--- config.mk ---
export PLATFORM = ihp-sg13g2
export DESIGN_NAME = core_ex_bj_ctrl
export DESIGN_NICKNAME = d
export VERILOG_FILES = /design/src/rtl/core_ex_bj_ctrl_pkg.sv /design/src/rtl/core_ex_bj_ctrl_perf_cnt.sv /design/src/rtl/core_ex_bj_ctrl.sv
export SDC_FILE = /design/constraint.sdc
export NUM_CORES = 1
export LEC_CHECK = 0
export BUFFER_PORTS_ARGS = -buffer_cell sg13g2_buf_2
export CORE_MARGIN = 20
export CORE_UTILIZATION = 42
export CTS_BUF_LIST = sg13g2_buf_8 sg13g2_buf_16
export CTS_CLUSTER_DIAMETER = 60
export DETAILED_ROUTE_END_ITERATION = 10
export PLACE_DENSITY = 0.71
export SYNTH_ARGS = -nofsm -noshare
export SYNTH_HDL_FRONTEND = slang
export SYNTH_SLANG_ARGS = --single-unit
--- constraint.sdc ---
create_clock -name clk -period 9.1 [get_ports clk]
set_input_delay 1.82 -clock clk [delete_from_list [all_inputs] [get_ports clk]]
set_output_delay 1.82 -clock clk [all_outputs]
set_load 0.1 [all_outputs]
--- src/rtl/core_ex_bj_ctrl_pkg.sv ---
// Shared types for the EX-stage branch/jump redirect controller.
// Holds the FSM state encoding and the performance counter width.
package core_ex_bj_ctrl_pkg;

    typedef enum logic [1:0] {
        ST_IDLE  = 2'b00,
        ST_REDIR = 2'b01,
        ST_FLUSH = 2'b10
    } bj_state_e;

    localparam int PERF_CNT_W = 32;

endpackage

--- src/rtl/core_ex_bj_ctrl_perf_cnt.sv ---
// Free-running event counter with increment enable and a synchronous load.
// Wraps modulo 2^W. Reset is asynchronous and active-high.
module core_perf_cnt
    import core_ex_bj_ctrl_pkg::*;
#(
    parameter int W = PERF_CNT_W
) (
    input  logic         clk,
    input  logic         rst,
    input  logic         inc_i,
    input  logic         ld_i,
    input  logic [W-1:0] ld_val_i,
    output logic [W-1:0] cnt_o
);

    logic [W-1:0] cnt_q;
    logic [W-1:0] cnt_d;

    always_comb begin
        cnt_d = cnt_q;
        if (ld_i) begin
            cnt_d = ld_val_i;
        end else if (inc_i) begin
            cnt_d = cnt_q + W'(1);
        end
    end

    always_ff @(posedge clk or posedge rst) begin
        if (rst) begin
            cnt_q <= '0;
        end else begin
            cnt_q <= cnt_d;
        end
    end

    assign cnt_o = cnt_q;

endmodule

--- src/rtl/core_ex_bj_ctrl.sv ---
// EX-stage branch/jump controller: turns a taken resolve into an IFU redirect
// handshake followed by a fixed number of IF/ID flush cycles.
module core_ex_bj_ctrl
    import core_ex_bj_ctrl_pkg::*;
#(
    parameter int PC_W         = 32,
    parameter int FLUSH_CYCLES = 2
) (
    input  logic            clk,
    input  logic            rst,
    input  logic            ex_valid,
    input  logic            ex_is_bj,
    input  logic            branch_jump,
    input  logic [PC_W-1:0] bj_pc,
    output logic            redir_valid,
    output logic [PC_W-1:0] redir_pc,
    input  logic            redir_ready,
    output logic            flush_ifid,
    output logic            ex_stall,
    output logic            misalign_exc,
    output logic [PC_W-1:0] misalign_tval,
    output logic [31:0]     bj_cnt,
    output logic [31:0]     taken_cnt
);

    localparam int              FC_W     = (FLUSH_CYCLES < 1) ? 1 : $clog2(FLUSH_CYCLES + 1);
    localparam logic [FC_W-1:0] FC_LOAD  = FC_W'(FLUSH_CYCLES);
    localparam logic [PC_W-1:0] MIS_MASK = PC_W'(3);
    localparam bit              NO_FLUSH = (FLUSH_CYCLES == 0);

    bj_state_e       state_q, state_d;
    logic [FC_W-1:0] fcnt_q, fcnt_d;
    logic [PC_W-1:0] redir_pc_q, redir_pc_d;
    logic            mis_exc_q, mis_exc_d;
    logic [PC_W-1:0] mis_tval_q, mis_tval_d;

    logic resolve;
    logic misaligned;
    logic take_redir;
    logic take_exc;

    // Resolve inputs only count while idle; anything presented during a redirect is dropped.
    assign resolve    = ex_valid & ex_is_bj & (state_q == ST_IDLE);
    assign misaligned = |(bj_pc & MIS_MASK);
    assign take_redir = resolve & branch_jump & ~misaligned;
    assign take_exc   = resolve & branch_jump & misaligned;

    always_comb begin
        state_d    = state_q;
        fcnt_d     = fcnt_q;
        redir_pc_d = redir_pc_q;
        mis_exc_d  = 1'b0;
        mis_tval_d = mis_tval_q;
        case (state_q)
            ST_IDLE: begin
                if (take_redir) begin
                    redir_pc_d = bj_pc;
                    state_d    = ST_REDIR;
                end
                if (take_exc) begin
                    mis_exc_d  = 1'b1;
                    mis_tval_d = bj_pc;
                end
            end
            ST_REDIR: begin
                if (redir_ready) begin
                    if (NO_FLUSH) begin
                        state_d = ST_IDLE;
                    end else begin
                        state_d = ST_FLUSH;
                        fcnt_d  = FC_LOAD;
                    end
                end
            end
            ST_FLUSH: begin
                fcnt_d = fcnt_q - FC_W'(1);
                if (fcnt_q <= FC_W'(1)) begin
                    state_d = ST_IDLE;
                    fcnt_d  = '0;
                end
            end
            default: begin
                state_d = ST_IDLE;
                fcnt_d  = '0;
            end
        endcase
    end

    always_ff @(posedge clk or posedge rst) begin
        if (rst) begin
            state_q    <= ST_IDLE;
            fcnt_q     <= '0;
            redir_pc_q <= '0;
            mis_exc_q  <= 1'b0;
            mis_tval_q <= '0;
        end else begin
            state_q    <= state_d;
            fcnt_q     <= fcnt_d;
            redir_pc_q <= redir_pc_d;
            mis_exc_q  <= mis_exc_d;
            mis_tval_q <= mis_tval_d;
        end
    end

    assign redir_valid   = (state_q == ST_REDIR);
    assign flush_ifid    = (state_q != ST_IDLE);
    assign ex_stall      = (state_q != ST_IDLE);
    assign redir_pc      = redir_pc_q;
    assign misalign_exc  = mis_exc_q;
    assign misalign_tval = mis_tval_q;

    core_perf_cnt #(.W(32)) u_bj_cnt (
        .clk      (clk),
        .rst      (rst),
        .inc_i    (resolve),
        .ld_i     (1'b0),
        .ld_val_i (32'd0),
        .cnt_o    (bj_cnt)
    );

    core_perf_cnt #(.W(32)) u_taken_cnt (
        .clk      (clk),
        .rst      (rst),
        .inc_i    (resolve & branch_jump),
        .ld_i     (1'b0),
        .ld_val_i (32'd0),
        .cnt_o    (taken_cnt)
    );

endmodule
# --- Word-level counts from Yosys, hierarchy flattened ---
# Index checks and enable logic that the tools add are counted.
op_classes:
  mux: 8
  n_reduce_logical: 7
  bitwise: 7
  order_cmp: 1
  eq_ne: 5
  addsub: 3
ops:
  columns: ["operator", "count"]
  rows:
  - ["32-bit by 1-bit adder with 32-bit output, second input constant", 2]
  - ["2-bit case mux with 3 select lines", 2]
  - ["2-bit 2-to-1 mux", 4]
  - ["2-bit AND reduction", 3]
  - ["1-bit AND", 5]
  - ["2-bit != test, second input constant", 2]
  - ["3-bit AND reduction", 1]
  - ["2-bit by 1-bit == test with 1-bit output, second input constant", 1]
  - ["2-bit == test, second input constant", 1]
  - ["2-bit by 1-bit less-or-equal comparator with 1-bit output, second input constant", 1]
  - ["2-bit zero test", 1]
  - ["1-bit 2-to-1 mux", 2]
  - ["2-bit by 1-bit != test with 1-bit output, second input constant", 1]
  - ["1-bit NOT", 2]
  - ["2-bit nonzero test", 1]
  - ["2-bit OR reduction", 1]
  - ["2-bit by 1-bit subtractor with 2-bit output, second input constant", 1]
totals:
  reg_bits: 133
  input_bits: 38

# --- Depth between registers and ports, before layout ---
# Gate-level depths: netlist (run 1).
logic_depth:
  depth_word: 6
  ltp_mapped: 8

# --- Modules after synthesis ---
# A second synthesis (run 1) with hierarchy kept.
unflattened:
  cells_unflattened: 559
  area_unflattened_um2: 11260.2
modules_own_cells:
  columns: ["mod", "instances", "cells_per_inst", "area_per_inst_um2", "seq_area_each_um2"]
  rows:
  - ["core_perf_cnt", 2, 195, 3191.5, 1567.6]
  - ["core_ex_bj_ctrl", 1, 169, 4877.1, 3380.2]

# --- Worst setup path before layout (run 1) ---
# OpenSTA, ideal clock, no wires.
synth_path:
  path_type: "input-to-reg"
  start: "input ex_is_bj"
  end: "register u_taken_cnt.cnt_q[9] (netlist: u_taken_cnt.cnt_o[9])"
  required_time_ps: 8962
  path_buffers: 3
  setup_ps: 138
  arrival_ps: 2745
  setup_slack_ps: 6218
  path_stages: 8
  cell_sequence: "and2_1 > buf_1 > and4_1 > buf_2 > and4_1 > buf_2 > nand4_1 > xnor2_1"
synth_between:
  elab_chain_cells: 3
synth_lines:
  columns: ["element", "line", "text"]
  rows:
  - ["start: declaration", "core_ex_bj_ctrl.sv:12", "input logic ex_is_bj,"]
  - ["1-bit AND (2 in a row)", "core_ex_bj_ctrl.sv:43", "assign resolve = ex_valid & ex_is_bj & (state_q == ST_IDLE);"]
  - ["1-bit AND", "core_ex_bj_ctrl.sv:124", ".inc_i (resolve & branch_jump),"]
  - ["end signal: assignment", "core_ex_bj_ctrl_perf_cnt.sv:32", "cnt_q <= cnt_d;"]
  - ["end: declaration", "core_ex_bj_ctrl_perf_cnt.sv:16", "logic [W-1:0] cnt_q;"]
# No other way between the ends.
# A chain may end at the register's enable or synchronous reset.

# --- Worst setup path in the final report (run 1) ---
layout_path:
  start: "input ex_is_bj"
  end: "register mis_tval_q[24] (netlist: misalign_tval[24])"
layout_between:
  elab_chain_cells: 5
layout_lines:
  columns: ["element", "line", "text"]
  rows:
  - ["1-bit AND (2 in a row)", "core_ex_bj_ctrl.sv:43", null]
  - ["1-bit AND (2 in a row)", "core_ex_bj_ctrl.sv:46", "assign take_exc = resolve & branch_jump & misaligned;"]
  - ["2-bit AND reduction (no source line)", null, null]
  - ["end signal: assignment", "core_ex_bj_ctrl.sv:101", "mis_tval_q <= mis_tval_d;"]
  - ["end: declaration", "core_ex_bj_ctrl.sv:35", "logic [PC_W-1:0] mis_tval_q, mis_tval_d;"]
# No other way between the ends.

==> metrics.cfg, run 1 <==
[status]
outcome=complete, but fails checks
failed_checks=max-fanout violations

[timing]
finalMaxSlewViolations=0
rsz0062_at_grt=false
hold_violations=0
final.setup.tns_ns=0
tightest_slew_ns=0.609
relSlewSlack_pct=75.7
drv_fanout=1
fin_ws_ns=5.82
final-setup-viol-count=0
period_share_pct=36.0
finClkSkew_ns=0.00719
period_needed_ns=3.28
fmax_ghz=0.305

[drt]
drc=0
drt-pass1-iter-count=4
wl_metal4_um=148
viasPerCell=5.78
ant_nets=0
post_drt_wl_per_cell_um=30.0
routed_wl_mm=19.3
wl_metal3_mm=8.72
drt_iter0_markers=172
num_vias=3713
wl_metal2_mm=10.4

[cts]
clock_latency_ns=0.37
cts_setup_buffers=0
cts_buffers=49
cts_resized=0
cts_buffer_depth=3
cts_sinks=133
cts_root_buf=buf_8
path_clk_slew_ns=0.02
postCtsHoldBufs=0
cts_tree=done
ctsHtreeMaxLevel=5

[placement]
dp_hpwl_mm=14.9
gp_congestion=0.589
post-place-ws_ns=5.43
placed_area_um2=11600
portBuffers=169

[floorplanning]
rows=40
num_io_pins=170
fp.dieW_um=194
taps=0
fp.dieH_um=194
coreArea_um2=23300
start_util_pct=43.0
die_area_um2=37800

[critical_path]
path_max_fanout=8
cpMostUsedCell=buf_1
end_kind=flip-flop
start_kind=primary input
crit_slowest_cell=nand2b_1
max_stage_delay_ns=0.29
cp_data_arrival_time_ns=3.52
cp_data_required_time_ns=9.34
crit_chain=buf_2 -> and2_1 -> and3_1 -> nand2b_1 -> buf_1 -> buf_1 -> buf_1 -> buf_1 -> mux2_1
critical_path_class=in2reg

[yosys]
synth_top_area_share_pct=65.0
syn-num-nets=450
syn_avg_cell_area_um2=24.3
seq_area_frac_synth_pct=65.0
synth_top_area_cell=dfrbpq_1
synthFlopType=dfrbpq_1
syn_area_um2=10000
synthTopCellsByCount=dfrbpq_1 (133), mux2_1 (61), xnor2_1 (44)
yosys_warnings=1
synthTopCellsByArea=dfrbpq_1 (65%), mux2_1 (11%), xnor2_1 (6.4%)
synth.most_common_cell=dfrbpq_1
synth_cells=412
synth_cell_type_count=26
synth_seq_cells=133

[global_routing]
grt_pass1_wl_mm=29.3
antenna_found_initial=0
grt_usage_pct=6.81
grt_pass1_vias=4119
grt_max_degree=17
grt-ovfl-total=0

[final_layout]
num-nets-final=677
area_delta_synth_final_pct=30.6
fin_area_um2=13100
antenna_cells=0
drive_above_1_share_pct=34.9

[pwr]
p_leak_uw=0.752
peakVddDrop_mv=1.31
p_per_area_nw_per_um2=181

[job]
maxCapViolCount=0

[hold_path]
hold_path_class=reg2reg

## metal layers
layer / part of all wire, % / vias up / track usage [%]
Metal5: 0 / - / 0
Metal4: 0.77 / 0 / 0
Metal3: 45 / 36 / 11.0
Metal2: 54 / 1708 / 16.9
Metal1: - / 1969 / -
## area by class of cell
class,count,area (um^2)
clock buffers,49,1500
clock inverters,5,27.2
fillers,1160,10200
inverters,8,43.5
multi-input cells,247,3230
flip-flops and latches,133,6520
repair buffers,200,1760
## state kept, by name (all words and copies together), names as in the netlist
name	cells
fcnt_q	2
misalign_tval	32
redir_pc	32
u_taken_cnt.cnt_o	32
state_q	2
u_bj_cnt.cnt_o	32
misalign_exc	1
## stage by stage
stage | instances | util, % | hold WS [ns] | total power [uW]
final | 642 | 56.2 | 0.268 | 2370
after global routing | 642 | 56.2 | 0.276 | 2440
after CTS | 642 | 56.2 | 0.271 | 2380
after detailed placement | 588 | 49.6 | 0.265 | 1650
after global placement | 588 | 49.6 | 0.268 | 1640
after floorplan | 412 | - | 0.280 | 1520
## power by group
part	switching [uW]	total, uW	internal, uW
logic	495	626	131
clock network	208	730	522
registers	55.9	1010	956
total	759	2370	1610
## cells in the final DEF, fill, tap and decap left out
cell / count
nor4_2: 2
o21ai_1: 3
buf_8: 33
buf_16: 16
buf_1: 31
mux2_1: 61
nand3b_1: 1
nand2b_1: 1
inv_1: 13
xor2_1: 20
nor2b_1: 1
nand2_1: 30
nand4_1: 21
nor2_1: 7
a22oi_1: 2
xnor2_1: 44
buf_2: 169
a21oi_1: 1
and4_1: 8
dfrbpq_1: 133
and2_1: 12
nand3_1: 14
nor2_2: 2
nor3_2: 2
and3_1: 6
nor4_1: 2
nor3_1: 7
## cells by family after synthesis
group | after synthesis | share of synthesized area, %
XOR/XNOR | 64 | 9.27
buffers and inverters | 32 | 2.68
AND/OR/NAND/NOR | 116 | 11.4
flip-flops | 133 | 65.0
AO/OA/AOI/OAI | 6 | 0.579
multiplexers | 61 | 11.0
## final timing paths
path,end,slack [ns],depth (start not counted),start
worst max-delay path,misalign_tval[24],5.82,9,ex_is_bj
worst min-delay path,redir_pc[1],0.27,1,redir_pc[1]
worst max register to register,misalign_tval[24],7.10,8,state_q[0]
worst min register to register,redir_pc[1],0.27,1,redir_pc[1]
max in group asynchronous,redir_pc[25],6.16,7,rst
min in group asynchronous,u_bj_cnt.cnt_o[6],1.80,2,rst
## critical path: cells and delay by family
| family | cells | cell delay [ns] |
|---|---|---|
| AND/OR/NAND/NOR | 3 | 0.67 |
| multiplexers | 1 | 0.18 |
| buffers and inverters | 5 | 0.84 |
Note: power is estimated with default switching activity, not from simulation.
==> inputs of run 2 (changes only) <==
- PLACE_DENSITY: 0.71 -> 0.73
- clock period: 9.1 -> 2.7 ns (I/O delays scaled with it)
==> run 2 against run 1 <==
Effect of this change: the flow still finishes with violations (max-fanout violations); setup slack got worse by 4.8 ns; critical path depth decreased by 4; utilization increased by 0.078 points.
==> metrics.cfg, run 2 (same netlist as run 1, synthesis figures left out) <==
[status]
outcome=complete, but fails checks  ; unchanged
failed_checks=max-fanout violations  ; unchanged

[drt]
wl_metal3_mm=7.92  ; was 8.72 mm
viasPerCell=5.95  ; was 5.78
wl_metal2_mm=12.2  ; was 10.4 mm
ant_nets=0  ; unchanged
drt-pass1-iter-count=4  ; unchanged
routed_wl_mm=20.4  ; was 19.3 mm
num_vias=3834  ; was 3,713
wl_metal4_um=284  ; was 148 um
drc=0  ; unchanged
drt_iter0_markers=161  ; was 172
post_drt_wl_per_cell_um=31.6  ; was 30.0 um

[timing]
fmax_ghz=0.588
final-setup-viol-count=0  ; unchanged
finClkSkew_ns=0.00731  ; was 0.00719 ns
finalMaxSlewViolations=0  ; unchanged
fin_ws_ns=0.999  ; was 5.82 ns
period_needed_ns=1.70
relSlewSlack_pct=76.2  ; was 75.7%
hold_violations=0  ; unchanged
holdWs_ns=0.271  ; was 0.268 ns
drv_fanout=1  ; unchanged
rsz0062_at_grt=false  ; unchanged
tightest_slew_ns=0.597  ; was 0.609 ns
period_share_pct=63.0
final.setup.tns_ns=0  ; unchanged

[placement]
post-place-ws_ns=0.662  ; was 5.43 ns
dp_hpwl_mm=15.7  ; was 14.9 mm
portBuffers=169  ; unchanged
gp_congestion=0.552  ; was 0.589

[cts]
cts_tree=done  ; unchanged
cts_buffers=49  ; unchanged
cts_root_buf=buf_8  ; unchanged
postCtsHoldBufs=0  ; unchanged
cts_buffer_depth=3  ; unchanged
ctsHtreeMaxLevel=5  ; unchanged
cts_sinks=133  ; unchanged
path_clk_slew_ns=0.03  ; was 0.02 ns
clock_latency_ns=0.37  ; about the same
cts_resized=0  ; unchanged
cts_setup_buffers=0  ; unchanged

[final_layout]
fillers=1195  ; was 1,160
seqCellArea_um2=6520  ; unchanged
num-nets-final=679  ; was 677
antenna_cells=0  ; unchanged
layout_commonest_cell=buf_2  ; unchanged
multi_input_area_um2=3230  ; unchanged
drive_above_1_share_pct=35.1  ; was 34.9%
final_cell_mix=buf_2 (170), dfrbpq_1 (133), mux2_1 (61), xnor2_1 (44), buf_8 (33)  ; was buf_2 (169), dfrbpq_1 (133), mux2_1 (61), xnor2_1 (44), buf_8 (33)
area_delta_synth_final_pct=30.8  ; was 30.6%

[critical_path]
path_max_fanout=8  ; unchanged
start_kind=flip-flop  ; was primary input
cp_data_required_time_ns=2.95  ; was 9.34 ns
end_kind=flip-flop  ; unchanged
cp_data_arrival_time_ns=1.95  ; was 3.52 ns
critical_path_class=reg2reg  ; was in2reg

[floorplanning]
fp.dieW_um=194  ; unchanged
fp.dieH_um=194  ; unchanged
num_io_pins=170  ; unchanged
taps=0  ; unchanged
start_util_pct=43.0  ; unchanged
coreArea_um2=23300  ; unchanged
rows=40  ; unchanged
die_area_um2=37800  ; unchanged

[global_routing]
grt_pass1_vias=4188  ; was 4,119
grt_usage_pct=7.32  ; was 6.81%
grt_pass1_wl_mm=31.2  ; was 29.3 mm
antenna_found_initial=0  ; unchanged
grt_max_degree=17  ; unchanged
grt-ovfl-total=0  ; unchanged

[hold_path]
hold_path_class=reg2reg  ; unchanged

[job]
maxCapViolCount=0  ; unchanged

[pwr]
p_leak_uw=0.744  ; was 0.752 uW
p_per_area_nw_per_um2=612  ; was 181 nW/um^2
peakVddDrop_mv=5.95  ; was 1.31 mV
power_uw=8010  ; was 2370 uW

[run 2: cell types whose count changed in the layout (fill, tap and decap cells not counted)]
| cell | before | now |
|---|---|---|
| buf_1 | 31 | 32 |
| inv_1 | 13 | 12 |
| inv_2 | 0 | 1 |
| buf_2 | 169 | 170 |
[run 2: layout make-up]
class / count / area share, %
Clock buffer: 49 / 11.5
Clock inverter: 5 / 0.208
Inverter: 8 / 0.346
Multi-Input combinational cell: 247 / 24.7
Sequential cell: 133 / 49.7
Timing Repair Buffer: 202 / 13.5
[run 2: per-layer routing]
| metal | global-route usage [%] | vias up | share of wire, % |
|---|---|---|---|
| Metal1 | - | 1994 | - |
| Metal2 | 19.9 | 1802 | 60 |
| Metal3 | 10.4 | 38 | 39 |
| Metal4 | 0.105 | 0 | 1.4 |
| Metal5 | 0 | - | 0 |
[run 2: where the power goes]
group,internal (uW),switching [uW]
clock network,1760,716
logic,442,1700
registers,3220,178
total,5420,2590
[run 2: worst max-delay path: stages (launching register included)]
cell and delay, ns:
dfrbpq_1 0.22, and4_1 0.19, nand4_1 0.51, nor3_2 0.32
nand4_1 0.21, xnor2_1 0.12
[run 2: worst paths after layout]
check	cells after the start	slack [ns]	from	end
max	5	1.0	u_bj_cnt.cnt_o[4]	u_bj_cnt.cnt_o[18]
min in group asynchronous	2	0.43	rst	redir_pc[18]
max reg2reg	5	1.0	u_bj_cnt.cnt_o[4]	u_bj_cnt.cnt_o[18]
min	1	0.27	redir_pc[1]	redir_pc[1]
min reg2reg	1	0.27	redir_pc[1]	redir_pc[1]
max in group asynchronous	5	1.57	rst	u_bj_cnt.cnt_o[11]
[run 2: metrics by stage]
step           util [%]  cells  area [um^2]
2_1_floorplan         -    412        10000
3_3_place_gp       49.7    590        11600
3_5_place_dp       49.7    590        11600
4_1_cts            56.2    644        13100
5_1_grt            56.2    644        13100
6_report           56.2    644        13100
==> inputs of run 3 (changes only) <==
- PLACE_DENSITY: 0.73 -> 0.71
- clock period: 2.7 -> 1.7 ns (I/O delays scaled with it)
==> run 3 against run 2 <==
Effect of this change: the run still ends with max-fanout violations unresolved; sequential power grew 59%; utilization grew 0.33 points; clock power grew 58%; setup slack lost 0.71 ns; final cell count grew 1.1%; global-route usage shrank 0.23 points; critical path type unchanged; largest cell class unchanged.
==> metrics.cfg, run 3 (same netlist as run 1, synthesis figures left out) <==
[final_layout]
antenna_cells=0  ; unchanged
fillers=1181  ; was 1,195
drive_above_1_share_pct=35.3  ; was 35.1%
num-nets-final=686  ; was 679
final_cell_mix=buf_2 (171), dfrbpq_1 (133), mux2_1 (61), xnor2_1 (44), buf_1 (35)  ; was buf_2 (170), dfrbpq_1 (133), mux2_1 (61), xnor2_1 (44), buf_8 (33)
multi_input_area_um2=3230  ; unchanged
fin_area_um2=13200  ; was 13,100 um^2
seqCellArea_um2=6520  ; unchanged
final_core_util_pct=56.6  ; was 56.2%
area_delta_synth_final_pct=31.6  ; was 30.8%
layout_commonest_cell=buf_2  ; unchanged

[critical_path]
r2r_start=state_q[0]  ; was u_bj_cnt.cnt_o[4]
max_stage_delay_ns=0.29  ; was 0.51 ns
crit_family=simple AND/OR/NAND/NOR gates  ; unchanged
cp_data_arrival_time_ns=1.66  ; was 1.95 ns
crit_chain=nor2_2 -> and4_1 -> and3_1 -> buf_1 -> nand4_1 -> xnor2_1  ; was and4_1 -> nand4_1 -> nor3_2 -> nand4_1 -> xnor2_1
crit_slowest_cell=and4_1  ; was nand4_1
path_max_fanout=8  ; unchanged
r2r_cells=6  ; was 5
cp_data_required_time_ns=1.95  ; was 2.95 ns
ff2ff_setup_slack_ns=0.29  ; was 1.0 ns
start_kind=flip-flop  ; unchanged
end_kind=flip-flop  ; unchanged
critical_path_class=reg2reg  ; unchanged
r2r-end=u_taken_cnt.cnt_o[25]  ; was u_bj_cnt.cnt_o[18]
cp.buffers_inverters=1  ; was 0

[job]
maxCapViolCount=0  ; unchanged

[timing]
drv_fanout=1  ; unchanged
relSlewSlack_pct=89.7  ; was 76.2%
finClkSkew_ns=0.00429  ; was 0.00731 ns
holdWs_ns=0.171  ; was 0.271 ns
fmax_ghz=0.708  ; was 0.588 GHz
period_needed_ns=1.41  ; was 1.70 ns
final-setup-viol-count=0  ; unchanged
final.setup.tns_ns=0  ; unchanged
rsz0062_at_grt=false  ; unchanged
hold_violations=0  ; unchanged
period_share_pct=83.1  ; was 63.0%
finalMaxSlewViolations=0  ; unchanged
tightest_slew_ns=0.259  ; was 0.597 ns
fin_ws_ns=0.288  ; was 0.999 ns

[cts]
cts_buffers=49  ; unchanged
clock_latency_ns=0.37  ; about the same
cts_setup_buffers=0  ; unchanged
ctsHtreeMaxLevel=5  ; unchanged
cts_sinks=133  ; unchanged
postCtsHoldBufs=0  ; unchanged
cts_root_buf=buf_8  ; unchanged
cts_tree=done  ; unchanged
path_clk_slew_ns=0.02  ; was 0.03 ns
cts_resized=0  ; unchanged
cts_buffer_depth=3  ; unchanged

[drt]
wl_metal4_um=61  ; was 284 um
post_drt_wl_per_cell_um=30.3  ; was 31.6 um
num_vias=3728  ; was 3,834
wl_metal2_mm=10.5  ; was 12.2 mm
drt_iter0_markers=176  ; was 161
wl_metal3_mm=9.16  ; was 7.92 mm
ant_nets=0  ; unchanged
viasPerCell=5.73  ; was 5.95
drt-pass1-iter-count=4  ; unchanged
routed_wl_mm=19.7  ; was 20.4 mm
drc=0  ; unchanged

[global_routing]
grt_pass1_vias=4213  ; was 4,188
grt_max_degree=17  ; unchanged
grt-ovfl-total=0  ; unchanged
grt_usage_pct=7.09  ; was 7.32%
grt_pass1_wl_mm=30.2  ; was 31.2 mm
antenna_found_initial=0  ; unchanged

[hold_path]
min_path_cells=2  ; was 1
whs_endpoint=misalign_tval[13]  ; was redir_pc[1]
hold_path_class=in2reg  ; was reg2reg
min-delay-start=bj_pc[13]  ; was redir_pc[1]

[placement]
gp_congestion=0.588  ; was 0.552
portBuffers=169  ; unchanged
dp_hpwl_mm=15.2  ; was 15.7 mm
post-place-ws_ns=0.137  ; was 0.662 ns
placed_area_um2=11600  ; about the same

[floorplanning]
fp.dieW_um=194  ; unchanged
taps=0  ; unchanged
rows=40  ; unchanged
coreArea_um2=23300  ; unchanged
die_area_um2=37800  ; unchanged
fp.dieH_um=194  ; unchanged
num_io_pins=170  ; unchanged
start_util_pct=43.0  ; unchanged

[pwr]
peakVddDrop_mv=7.32  ; was 5.95 mV
p_leak_uw=0.744  ; about the same
p_per_area_nw_per_um2=963  ; was 612 nW/um^2

[status]
outcome=complete, but fails checks  ; unchanged
failed_checks=max-fanout violations  ; unchanged

-- run 3: how the worst max path moves through the flow --
stage                 startpoint                    end  slack, ns  depth (start not counted)
2_1_floorplan  u_bj_cnt.cnt_o[3]     u_bj_cnt.cnt_o[25]       0.12                          6
3_3_place_gp            ex_is_bj  u_taken_cnt.cnt_o[25]       0.16                          7
3_5_place_dp            ex_is_bj  u_taken_cnt.cnt_o[27]       0.14                          7
4_1_cts               state_q[0]  u_taken_cnt.cnt_o[25]       0.29                          6
5_1_grt               state_q[0]  u_taken_cnt.cnt_o[25]       0.18                          6
6_report              state_q[0]  u_taken_cnt.cnt_o[25]       0.29                          6
-- run 3: final cells by class --
class,count,share of cell area [%]
Clock buffer,49,11.4
Clock inverter,5,0.207
Inverter,8,0.372
Multi-Input combinational cell,247,24.5
Sequential cell,133,49.4
Timing Repair Buffer,209,14.0
-- run 3: worst reg2reg max path, delay by kind of cell, from the launching register on --
kind | cells | stage delay (ns)
xor gates and xnor gates | 1 | 0.11
buffers and inverters | 1 | 0.18
DFF | 1 | 0.23
and+or+nand+nor | 4 | 0.78
-- run 3: metal layers --
layer,up-vias,share of wire [%],global-route usage (%)
Metal2,1717,53,17.2
Metal3,10,46,11.8
Metal5,-,0,0
Metal1,2001,-,-
Metal4,0,0.31,0
-- run 3: power breakdown --
group / total, uW / switching [uW] / internal [uW]
clock: 3910 / 1120 / 2790
combinational: 3370 / 2660 / 705
sequential: 5410 / 294 / 5120
-- run 3: per-stage QoR --
step	instances	total power [uW]
CTS	651	12800
detailed placement	597	8830
global placement	597	8790
floorplan	412	8090
global route	651	13100
finish	651	12700
